## config.mk

```make
export PLATFORM = asap7
export DESIGN_NAME = frac_ramp_ctrl
export DESIGN_NICKNAME = d
export VERILOG_FILES = /design/src/rtl/frac_ramp_ctrl.sv
export SDC_FILE = /design/constraint.sdc
export NUM_CORES = 1
export LEC_CHECK = 0
export ABC_AREA = 1
export BUFFER_PORTS_ARGS = -buffer_cell BUFx4_ASAP7_75t_R
export CAP_MARGIN = 20
export CORE_MARGIN = 0.75
export CORE_UTILIZATION = 65
export CORNER = TC
export DETAILED_ROUTE_END_ITERATION = 10
export PLACE_DENSITY = 0.95
export SLEW_MARGIN = 20
export SYNTH_ARGS = -nofsm -noshare
export SYNTH_HDL_FRONTEND = slang
export SYNTH_SLANG_ARGS = --single-unit
```

## constraint.sdc

```tcl
# times in ps, capacitances in fF
create_clock -name clk -period 1305 [get_ports clk]
set_input_delay 261 -clock clk [delete_from_list [all_inputs] [get_ports clk]]
set_output_delay 261 -clock clk [all_outputs]
set_load 5 [all_outputs]
```

## src/rtl/frac_ramp_ctrl.sv

```systemverilog
// frac_ramp_ctrl: accepts clamped signed targets and ramps the modulator word toward
// them in bounded steps, then dwells before flagging settled. Optional: FRAC_DITHER_EN.
module frac_ramp_ctrl #(
  parameter int WIDTH      = 9,
  parameter int STEP_W     = 6,
  parameter int DIV_W      = 8,
  parameter int LIMIT_POS  = 127,
  parameter int LIMIT_NEG  = -128,
  parameter int SETTLE_CYC = 64
) (
  input  logic              clk,
  input  logic              rst,
  input  logic              enable,
  input  logic              abort,
  input  logic [WIDTH-1:0]  tgt_word,
  input  logic [STEP_W-1:0] tgt_step,
  input  logic [DIV_W-1:0]  tgt_div,
  input  logic              tgt_valid,
  output logic              tgt_ready,
  output logic [WIDTH-1:0]  dsm_word,
  output logic              busy,
  output logic              settled
);

  localparam int DWELL_W = (SETTLE_CYC > 1) ? $clog2(SETTLE_CYC) : 1;
  localparam logic [DWELL_W-1:0]      DWELL_LAST = DWELL_W'(SETTLE_CYC - 1);
  localparam logic signed [WIDTH-1:0] LIM_P      = WIDTH'(LIMIT_POS);
  localparam logic signed [WIDTH-1:0] LIM_N      = WIDTH'(LIMIT_NEG);

  typedef enum logic [1:0] {ST_IDLE, ST_RAMP, ST_SETTLE} state_t;

  state_t                    r_state;
  logic signed [WIDTH-1:0]   r_word;
  logic signed [WIDTH-1:0]   r_tgt;
  logic [STEP_W-1:0]         r_step;
  logic [DIV_W-1:0]          r_div;
  logic [DIV_W-1:0]          r_tick;
  logic [DWELL_W-1:0]        r_dwell;
  logic                      r_busy;
  logic                      r_settled;

  logic                      w_accept;
  logic signed [WIDTH-1:0]   w_tgt_in;
  logic signed [WIDTH-1:0]   w_clamp;
  logic [STEP_W-1:0]         w_step_in;
  logic [WIDTH:0]            w_diff;
  logic [WIDTH:0]            w_adiff;
  logic                      w_last_step;
  logic [WIDTH-1:0]          w_step_w;

  assign tgt_ready = (r_state == ST_IDLE) && enable && !abort;
  assign w_accept  = tgt_valid && tgt_ready;
  assign busy      = r_busy;
  assign settled   = r_settled;

  always_comb begin
    w_tgt_in = $signed(tgt_word);
    if (w_tgt_in > LIM_P)
      w_clamp = LIM_P;
    else if (w_tgt_in < LIM_N)
      w_clamp = LIM_N;
    else
      w_clamp = w_tgt_in;
  end

  assign w_step_in = (tgt_step == '0) ? STEP_W'(1) : tgt_step;

  // Distance is taken one bit wider so the full signed span never wraps.
  assign w_diff      = {r_tgt[WIDTH-1], r_tgt} - {r_word[WIDTH-1], r_word};
  assign w_adiff     = w_diff[WIDTH] ? (~w_diff + (WIDTH+1)'(1)) : w_diff;
  assign w_last_step = (w_adiff <= (WIDTH+1)'(r_step));
  assign w_step_w    = WIDTH'(r_step);

  always_ff @(posedge clk) begin
    if (rst) begin
      r_state   <= ST_IDLE;
      r_word    <= '0;
      r_tgt     <= '0;
      r_step    <= '0;
      r_div     <= '0;
      r_tick    <= '0;
      r_dwell   <= '0;
      r_busy    <= 1'b0;
      r_settled <= 1'b0;
    end else begin
      case (r_state)
        ST_IDLE: begin
          if (w_accept) begin
            r_tgt     <= w_clamp;
            r_step    <= w_step_in;
            r_div     <= tgt_div;
            r_tick    <= '0;
            r_dwell   <= '0;
            r_settled <= 1'b0;
            r_busy    <= 1'b1;
            r_state   <= (w_clamp == r_word) ? ST_SETTLE : ST_RAMP;
          end
        end
        ST_RAMP: begin
          if (abort) begin
            r_state   <= ST_IDLE;
            r_busy    <= 1'b0;
            r_settled <= 1'b0;
          end else if (enable) begin
            if (r_tick == r_div) begin
              r_tick <= '0;
              if (w_last_step) begin
                r_word  <= r_tgt;
                r_dwell <= '0;
                r_state <= ST_SETTLE;
              end else if (w_diff[WIDTH]) begin
                r_word <= r_word - w_step_w;
              end else begin
                r_word <= r_word + w_step_w;
              end
            end else begin
              r_tick <= r_tick + DIV_W'(1);
            end
          end
        end
        ST_SETTLE: begin
          if (abort) begin
            r_state   <= ST_IDLE;
            r_busy    <= 1'b0;
            r_settled <= 1'b0;
          end else if (enable) begin
            if (r_dwell == DWELL_LAST) begin
              r_state   <= ST_IDLE;
              r_busy    <= 1'b0;
              r_settled <= 1'b1;
            end else begin
              r_dwell <= r_dwell + DWELL_W'(1);
            end
          end
        end
        default: r_state <= ST_IDLE;
      endcase
    end
  end

`ifdef FRAC_DITHER_EN
  logic [14:0] r_lfsr;

  always_ff @(posedge clk) begin
    if (rst)
      r_lfsr <= 15'd1;
    else
      r_lfsr <= {r_lfsr[13:0], r_lfsr[14] ^ r_lfsr[13]};
  end

  // Dither only once parked and settled; saturate so the upper clamp is never exceeded.
  always_comb begin
    dsm_word = r_word;
    if ((r_state == ST_IDLE) && r_settled && r_lfsr[0] && (r_word != LIM_P))
      dsm_word = r_word + WIDTH'(1);
  end
`else
  assign dsm_word = r_word;
`endif

endmodule

```

==> results.ini, run 1 <==
[status]
outcome = completed

[floorplanning]
pin_count = 40
start_util_pct = 66.6
coreArea_um2 = 96.1
die_h_um = 11.4
die_x_um = 11.4
dieArea_um2 = 130
row_count = 36

[synthesis]
syn_inst = 549
synthesis.area_um2 = 64.0
ys_types = 36
ys_seq_area_share_pct = 22.3
syn-num-nets = 580
yosys_warnings = 1
avgSynthCellArea_um2 = 0.117
synth.ff_latch_count = 49

[routing]
dr.pass1.iters = 3
drt_first_iter_violations = 65
via_per_inst = 6.95
vias = 4511
route.antenna.remaining_nets = 0
routed_wl_um = 1120
drcViolationCount = 0
wire_per_inst_um = 1.73

[sta]
finalCritPeriodShare_pct = 60.4
clock.fmax_mhz = 1270
setup-tns-final_ps = 0
slew_viol_final = 0
rsz0062_at_grt = false
fin_worst_skew_ps = 6.00
post-route-min-period_ps = 788
layout_setup_ws_ps = 517
finalHoldViolCount = 0
relSlewSlack_pct = 27.2
setup_viol = 0
max_slew.worst_pin.slew_ps = 233

[hold_path]
hold_depth = 1
hp-class = register to register

[worst_setup_path]
critPathLaunchType = register
rr_worst_depth = 21
slowest_stage = FAx1
critPathCaptureType = register
cp.required_ps = 1360
crit_path_max_fanout = 14
cp_slowest_stage_delay_ps = 114
crit_path_cell_trace = NOR2x1 -> FAx1 -> NAND2x1 -> AOI21x1 -> AOI21x1 -> NOR2x1 -> OAI22x1 -> FAx1 -> INVx2 -> NAND2x1 -> NAND2x1 -> OAI21x1 -> NAND3x1 -> OAI21x1 -> OAI21x1 -> OAI21x1 -> NOR2x1 -> OAI21x1 -> OAI21x1 -> NAND3x1 -> AOI21x1
crit_top_cell = OAI21x1
worstPathArrival_ps = 843
worstSetupPathType = register to register

[cells_and_area]
antennaDiodeCount = 0
fin_nets = 607
drive_gt1_share_pct = 29.3
area_growth_pct = 7.90
fin_area_um2 = 69.1
fin_util_pct = 71.9
multi_input_area_um2 = 43.5
fill_cells = 450
regArea_um2 = 14.3

[grt]
track_usage_pct = 10.7
grt_pass1_vias = 4325
grt_pass1_wl_um = 1900
grt_max_degree = 33
overflow = 0

[clock_network]
insertion_delay_ps = 57
htreeDepth = 2
cts.repair.resized = 0
cts_tree = done
cts_hold_buf = 0
clk_pin_slew_ps = 44
cts-buffers-inserted = 5
cts_buffer_depth = 2
post-cts-setup-buffers = 0
cts.sinks = 49
clock-root-buffer = BUFx2

[pwr]
power_density_nw_per_um2 = 2000
ir_drop_mv = 0.837
leakagePower_nw = 63.3

[placed_design]
place_area_um2 = 68.1
port_buffers = 39
hpwl_um = 941
routabilityCongestion = 0.597
dpl_worst_slack_ps = 528

[flow_run]
maxCapViolCount = 0

cell usage in the layout, fill, tap and decap left out, types with 2 or more instances in the layout:
cell type / n
MAJx2: 3
OR2x2: 2
AO21x1: 28
OA21x2: 33
OAI22x1: 2
BUFx2: 7
NAND2x1: 54
DFFHQNx1: 49
OAI21x1: 42
NOR3x1: 7
XOR2x1: 2
XOR2x2: 27
NAND3x1: 14
AND4x1: 2
AND2x2: 21
XNOR2x2: 17
OA211x2: 8
BUFx4: 39
FAx1: 3
OR5x1: 2
NOR2x2: 2
INVx2: 4
AOI21x1: 49
NOR2x1: 51
AND3x1: 13
OR3x1: 4
INVx1: 82
Yosys cell counts:
master / count / area (um2)
INVx4: 1 / 0.0875
XOR2x1: 2 / 0.350
INVx6: 1 / 0.117
NOR2x1: 51 / 4.46
OR2x2: 2 / 0.175
OAI21x1: 42 / 4.90
OA211x2: 8 / 0.933
NAND2x1: 54 / 4.72
AO22x1: 1 / 0.131
BUFx2: 15 / 1.09
MAJx2: 3 / 0.394
XOR2x2: 27 / 4.33
INVx1: 82 / 3.59
AO221x1: 1 / 0.146
AND4x1: 2 / 0.204
XNOR2x2: 17 / 2.73
BUFx12f: 2 / 0.525
INVx8: 1 / 0.146
OAI22x1: 2 / 0.292
NOR3x1: 7 / 1.12
NAND3x1: 14 / 2.25
AOI21x1: 49 / 5.72
BUFx6f: 3 / 0.437
OA21x2: 33 / 3.37
OR5x1: 2 / 0.233
FAx1: 3 / 0.612
AND3x1: 13 / 1.14
INVx2: 4 / 0.233
DFFHQNx1: 49 / 14.3
AND2x2: 21 / 1.84
OR3x1: 4 / 0.350
OR4x1: 1 / 0.102
NAND2x2: 1 / 0.146
AND5x1: 1 / 0.117
NOR2x2: 2 / 0.292
AO21x1: 28 / 2.45
layout make-up:
cell class / instances / area share, %
Timing Repair Buffer: 40 / 5.89
Multi-Input combinational cell: 391 / 63.0
Sequential cell: 49 / 20.7
Tap cell: 72 / 3.04
Clock buffer: 8 / 1.37
Inverter: 89 / 6.04
where the power goes:
group	switching, W	leakage (nW)	internal, W
Combinational	0.0000361	51.3	0.0000270
Clock	0.0000141	1.19	0.0000130
Sequential	0.00000209	10.8	0.0000460
stage by stage:
step / total power, W / hold slack, ps / std cells
floorplan: 0.000106 / 62.3 / 549
global placement: 0.000112 / 66.9 / 641
detailed placement: 0.000113 / 68.0 / 641
CTS: 0.000138 / 66.0 / 649
global route: 0.000143 / 68.4 / 649
finish: 0.000138 / 67.1 / 649
routing by layer:
metal  vias up  part of all wire, %  global-route usage, %  routed length, um
M1        1814                    -                      -                  -
M2        2464                   35                   22.8                394
M3         200                   55                   24.6                622
M4          33                  7.1                   1.62                 80
M5           0                  2.4                   2.18                 27
M6           0                    0                      0                  0
M7           -                    0                      0                  0
kinds of logic (layout without fill, tap and decap cells):
logic type	after synthesis	count (layout)	share of synthesized area, %
fa+ha+maj	6	6	1.57
buf+inv	109	137	9.73
simple gates	175	175	26.8
flops	49	49	22.3
xor+xnor	46	46	11.6
compound gates	164	164	28.0
worst max-delay path, delay by kind of cell, from the launching register on:
kind                     cells  cell delay [ps]
AND/OR/NAND/NOR              8              182
buffers and inverters        1               64
adder cells (fa/ha/maj)      2              166
AO/OA/AOI/OAI               10              271
flip-flops                   1               94
state kept, by name (all words and copies together), names as in the netlist:
name,count
dsm_word,9
r_dwell,6
r_div,8
busy,1
r_state,2
r_step,6
r_tgt,8
settled,1
r_tick,8
final timing paths:
path,from,end,slack [ps]
setup / recovery,dsm_word[0]$_SDFFE_PP0P_,r_dwell[1]$_SDFFE_PP0P_,517
hold / removal,r_tgt[4]$_SDFFE_PP0P_,r_tgt[4]$_SDFFE_PP0P_,67
setup reg to reg,dsm_word[0]$_SDFFE_PP0P_,r_dwell[1]$_SDFFE_PP0P_,517
hold reg to reg,r_tgt[4]$_SDFFE_PP0P_,r_tgt[4]$_SDFFE_PP0P_,67
Power figures use the tool's default switching activity.
==> run 2, diff against run 1 <==
CORE_UTILIZATION = 61   (was 65)
PLACE_DENSITY = 0.91   (was 0.95)
clock period = 759 ps   (was 1305 ps; I/O delays follow)
==> run 2 against run 1 <==
Against the previous run:
- clock skew rose by 0.93 ps
- combinational power up 73%
- worst hold slack worse by 0.11 ps
- routed wire length increased by 0.44%
- sequential cell count is the same
- die area increased by 5.7%
- design area grew 0.40%
- first-iteration DRC count decreased by 25%
- worst setup slack got worse by 420 ps
- via count rose by 0.40%
==> results.ini, run 2 (synthesis results as in run 1) <==
[status]
outcome = completed

[sta]
finalCritPeriodShare_pct = 87.6  ; +27 points
setup_viol = 0  ; unchanged
setup-tns-final_ps = 0  ; unchanged
post-route-min-period_ps = 665  ; -123 ps
fin_worst_skew_ps = 6.93  ; +0.932 ps
rsz0062_at_grt = false
clock.fmax_mhz = 1500  ; +19%
max_slew.worst_pin.slew_ps = 137  ; -95.6 ps
finalHoldViolCount = 0  ; unchanged
layout_setup_ws_ps = 94.1  ; -423 ps
holdWs_ps = 67.0  ; -0.106 ps
slew_viol_final = 0  ; unchanged
relSlewSlack_pct = 57.1  ; +30 points

[cells_and_area]
final_common_cell = INVx1
largest_reg_flops = 9  ; unchanged
fin_cells = 653  ; +0.62%
layout_common_cells = INVx1, NAND2x1, NOR2x1, AOI21x1, DFFHQNx1
multi_input_area_um2 = 43.5  ; unchanged
regArea_um2 = 14.3  ; unchanged
fill_cells = 520  ; +16%
antennaDiodeCount = 0  ; unchanged
fin_nets = 609  ; +0.33%
area_growth_pct = 8.34
drive_gt1_share_pct = 29.5  ; +0.24 points

[floorplanning]
die_x_um = 11.7  ; +2.8%
coreArea_um2 = 102  ; +6.1%
pin_count = 40  ; unchanged
start_util_pct = 62.8  ; -3.9 points
dieArea_um2 = 138  ; +5.7%
die_h_um = 11.7  ; +2.8%
row_count = 37  ; +2.8%

[clock_network]
htreeDepth = 2  ; unchanged
cts_buffer_depth = 2  ; unchanged
insertion_delay_ps = 59  ; +2 ps
clock-root-buffer = BUFx2
cts_hold_buf = 0  ; unchanged
cts.sinks = 49  ; unchanged
cts_tree = done
cts-buffers-inserted = 5  ; unchanged
post-cts-setup-buffers = 0  ; unchanged
clk_pin_slew_ps = 47  ; +3 ps
cts.repair.resized = 0  ; unchanged

[routing]
route.antenna.remaining_nets = 0  ; unchanged
wire_per_inst_um = 1.73  ; -0.17%
wl_m4_um = 80  ; unchanged
routed_wl_um = 1130  ; +0.44%
vias = 4529  ; +0.40%
m2Wirelength_um = 395  ; +0.25%
wl_m3_um = 629  ; +1.1%
drt_first_iter_violations = 49  ; -25%
via_per_inst = 6.94  ; -0.22%
dr.pass1.iters = 4  ; +1
drcViolationCount = 0  ; unchanged

[pwr]
leakagePower_nw = 63.6  ; +0.57%
power_density_nw_per_um2 = 3470  ; +73%
ir_drop_mv = 1.45  ; +73%
total_power_w = 0.000240  ; +74%

[worst_setup_path]
crit_path_cell_trace = NOR2x1 -> FAx1 -> NAND2x1 -> AOI21x1 -> AOI21x1 -> NOR2x1 -> OAI22x1 -> FAx1 -> BUFx3 -> INVx2 -> NAND2x1 -> NAND2x1 -> OAI21x1 -> NAND3x1 -> OAI21x1 -> OAI21x1 -> OAI21x1 -> NOR2x1 -> INVx1 -> AOI21x1 -> AOI21x1 -> OAI21x1 -> AOI21x1
path_buf_inv = 3  ; +2
cp.required_ps = 802  ; -558 ps
worstSetupPathType = register to register
crit_path_max_fanout = 11  ; -3
path_delay_family = compound AO/OA/AOI/OAI gates
slowest_stage = DFFHQNx1
worstPathArrival_ps = 708  ; -135 ps
cp_slowest_stage_delay_ps = 94  ; -20 ps
critPathLaunchType = register
critPathCaptureType = register

[grt]
grt_pass1_wl_um = 1900  ; about the same
grt_max_degree = 32  ; -3.0%
overflow = 0  ; unchanged
track_usage_pct = 10.5  ; -0.21 points
grt_pass1_vias = 4391  ; +1.5%

[placed_design]
port_buffers = 39  ; unchanged
hpwl_um = 950  ; +0.96%
dp_cells = 645  ; +0.62%
dpl_worst_slack_ps = 102  ; -426 ps
routabilityCongestion = 0.609  ; +2.0%

[flow_run]
maxCapViolCount = 0  ; unchanged

[hold_path]
hp-class = register to register

run 2: path summary, 6_finish.rpt:
| kind | cells past startpoint | slack, ps | to | startpoint |
|---|---|---|---|---|
| min reg2reg | 1 | 67 | r_tgt[4]$_SDFFE_PP0P_ | r_tgt[4]$_SDFFE_PP0P_ |
| min | 1 | 67 | r_tgt[4]$_SDFFE_PP0P_ | r_tgt[4]$_SDFFE_PP0P_ |
| max | 23 | 94 | r_dwell[1]$_SDFFE_PP0P_ | dsm_word[0]$_SDFFE_PP0P_ |
| max reg2reg | 23 | 94 | r_dwell[1]$_SDFFE_PP0P_ | dsm_word[0]$_SDFFE_PP0P_ |
run 2: report_power, final:
part           switching, W  internal [W]  total [W]
Sequential       0.00000361     0.0000791  0.0000827
Combinational     0.0000623     0.0000471   0.000109
Clock             0.0000254     0.0000227  0.0000481
Total             0.0000913      0.000149   0.000240
run 2: cell type report:
cell class	count	area share, %
Clock buffer	7	1.32
Clock inverter	1	0.105
Inverter	89	6.01
Multi-Input combinational cell	391	62.7
Sequential cell	49	20.6
Tap cell	74	3.11
Timing Repair Buffer	42	6.12
run 2: stage by stage:
step | area, um2 | util (%)
final | 69.3 | 68.0
after global placement | 68.4 | 67.0
after CTS | 69.3 | 68.0
after floorplan | 64.0 | -
after detailed placement | 68.4 | 67.0
after global routing | 69.3 | 68.0
run 2: metal layers:
layer | global-route usage, % | share of wire (%) | up-vias
M1 | - | - | 1822
M2 | 22.0 | 35 | 2445
M3 | 25.0 | 56 | 224
M4 | 1.49 | 7.1 | 38
M5 | 1.67 | 2.0 | 0
M6 | 0 | 0 | 0
M7 | 0 | 0 | -
==> run 3, diff against run 2 <==
GPL_TIMING_DRIVEN = 0   (was unset)
==> run 3 against run 2 <==
Against the previous run:
- worst setup slack gained 11 ps
- sequential cell count unchanged
- critical endpoint is now r_dwell[4]$_SDFFE_PP0P_
- combinational power barely moved
- non-clock buffer count rose by 16
- fmax up 1.7%
- largest power group unchanged
- critical path type unchanged
==> results.ini, run 3 (synthesis results as in run 1) <==
[clock_network]
cts_tree = done
clk_pin_slew_ps = 48  ; about the same
clock-root-buffer = BUFx2
cts.repair.resized = 0  ; unchanged
cts_hold_buf = 0  ; unchanged
cts.sinks = 49  ; unchanged
htreeDepth = 2  ; unchanged
cts-buffers-inserted = 5  ; unchanged
insertion_delay_ps = 60  ; about the same
post-cts-setup-buffers = 0  ; unchanged
cts_buffer_depth = 2  ; unchanged

[worst_setup_path]
rr_endpoint = r_dwell[4]$_SDFFE_PP0P_
worstPathArrival_ps = 696  ; -12 ps
r2r_slack_ps = 105  ; +11 ps
critPathCaptureType = register
cp.required_ps = 802  ; about the same
critPathLaunchType = register
reg2reg_from = r_tgt[0]$_SDFFE_PP0P_
worstSetupPathType = register to register
rr_worst_depth = 22  ; -4.3%
crit_path_max_fanout = 10  ; -1

[pwr]
leakagePower_nw = 67.1  ; +5.5%
pwr-share-clk_pct = 18.4  ; -1.6 points
switching_share_pct = 38.5  ; +0.46 points
switchingPower_w = 0.0000916  ; +0.27%
intPower_w = 0.000146  ; -1.7%
p_comb_share_pct = 47.2  ; +1.6 points
pwr-share-seq_pct = 34.4  ; about the same
power_density_nw_per_um2 = 3360  ; -3.1%
ir_drop_mv = 1.46  ; +0.70%

[hold_path]
hold_path_end = r_tgt[4]$_SDFFE_PP0P_
hp-class = register to register
hold_depth = 1  ; unchanged
min_from = r_tgt[4]$_SDFFE_PP0P_

[cells_and_area]
fin_nets = 625  ; +2.6%
fin_area_um2 = 70.9  ; +2.2%
antennaDiodeCount = 0  ; unchanged
fin_cells = 669  ; +2.5%
fin_util_pct = 69.5  ; +1.5 points
layout_common_cells = INVx1, NAND2x1, NOR2x1, AOI21x1, DFFHQNx1
area_growth_pct = 10.8
largest_reg_flops = 9  ; unchanged
drive_gt1_share_pct = 31.4  ; +1.9 points
final_common_cell = INVx1

[sta]
setup_viol = 0  ; unchanged
rsz0062_at_grt = false
post-route-min-period_ps = 654  ; -11.4 ps
setup-tns-final_ps = 0  ; unchanged
holdWs_ps = 66.9  ; -0.0739 ps
finalCritPeriodShare_pct = 86.1  ; -1.5 points
clock.fmax_mhz = 1530  ; +1.7%
max_slew.worst_pin.slew_ps = 91.2  ; -46.1 ps
finalHoldViolCount = 0  ; unchanged
relSlewSlack_pct = 71.5  ; +14 points
fin_worst_skew_ps = 7.48  ; +0.553 ps
slew_viol_final = 0  ; unchanged

[floorplanning]
coreArea_um2 = 102  ; unchanged
row_count = 37  ; unchanged
die_x_um = 11.7  ; unchanged
start_util_pct = 62.8  ; unchanged
dieArea_um2 = 138  ; unchanged
pin_count = 40  ; unchanged
die_h_um = 11.7  ; unchanged

[grt]
overflow = 0  ; unchanged
track_usage_pct = 10.9  ; +0.38 points
grt_max_degree = 15  ; -53%
grt_pass1_wl_um = 1970  ; +3.5%
grt_pass1_vias = 4548  ; +3.6%

[placed_design]
port_buffers = 38  ; -2.6%
dp_cells = 661  ; +2.5%
place_area_um2 = 70.0  ; +2.5%
hpwl_um = 975  ; +2.7%
routabilityCongestion = 0.577  ; -5.3%

[routing]
via_per_inst = 6.78  ; -2.2%
wire_per_inst_um = 1.72  ; -0.32%
drcViolationCount = 0  ; unchanged
routed_wl_um = 1150  ; +2.1%
vias = 4537  ; +0.18%
dr.pass1.iters = 4  ; unchanged
drt_first_iter_violations = 88  ; +80%
route.antenna.remaining_nets = 0  ; unchanged

[status]
outcome = completed

[flow_run]
maxCapViolCount = 0  ; unchanged

==> run 3: cell types whose count changed in the layout (fill, tap and decap cells not counted), sizes merged <==
| cell | before | now |
|---|---|---|
| INV | 90 | 89 |
| BUF | 49 | 66 |
==> run 3: metal layers <==
metal | track usage, % | routed length, um
M2 | 23.4 | 425
M3 | 25.0 | 632
M4 | 1.55 | 67
M5 | 2.24 | 27
M6 | 0 | 0
M7 | 0 | 0
==> run 3: final cells by class <==
cell class | count | area (um2)
multi-input combinational | 391 | 43.5
inverter | 89 | 4.17
clock buffer | 8 | 0.846
timing repair buffer | 38 | 3.88
buffer | 20 | 2.06
fill | 517 | 31.1
sequential | 49 | 14.3
tap | 74 | 2.16
==> run 3: how the worst max path moves through the flow <==
stage | start | to | slack, ps | cells after the start
after floorplan | r_tgt[0]$_SDFFE_PP0P_ | r_dwell[0]$_SDFFE_PP0P_ | 180 | 22
final | r_tgt[0]$_SDFFE_PP0P_ | r_dwell[4]$_SDFFE_PP0P_ | 105 | 22
after global routing | r_tgt[0]$_SDFFE_PP0P_ | r_dwell[5]$_SDFFE_PP0P_ | 71 | 22
after global placement | r_tgt[0]$_SDFFE_PP0P_ | r_dwell[5]$_SDFFE_PP0P_ | 127 | 22
after CTS | r_tgt[0]$_SDFFE_PP0P_ | r_dwell[5]$_SDFFE_PP0P_ | 105 | 22
after detailed placement | r_tgt[0]$_SDFFE_PP0P_ | r_dwell[5]$_SDFFE_PP0P_ | 114 | 22
==> run 3: power by group through the flow <==
stage | Clock [W] | Combinational (W) | Sequential [W]
after global routing | 0.0000456 | 0.000118 | 0.0000821
after global placement | 0 | 0.000110 | 0.0000854
after CTS | 0.0000438 | 0.000112 | 0.0000819
final | 0.0000437 | 0.000112 | 0.0000819
after detailed placement | 0 | 0.000112 | 0.0000854
after floorplan | 0 | 0.0000979 | 0.0000851
==> run 3: through the flow <==
step | setup slack [ps] | power, W
6_report | 105 | 0.000238
5_1_grt | 71.4 | 0.000245
4_1_cts | 105 | 0.000238
3_5_place_dp | 114 | 0.000197
3_3_place_gp | 127 | 0.000195
2_1_floorplan | 180 | 0.000183
==> run 3: critical path: stages (launching register included) <==
cell and delay (ps):
DFFHQNx1 80, INVx1 25, NOR2x1 23, FAx1 47, NAND2x1 19, AOI21x1 23, AOI21x1 18, NOR2x1 15
OAI22x1 16, FAx1 36, BUFx2 51, AOI21x1 18, XOR2x2 39, NOR2x1 12, OAI21x1 18, OAI21x1 14
OAI21x1 21, NOR2x1 19, INVx1 16, AOI21x1 37, AOI21x1 50, OAI21x1 20, AOI21x1 14
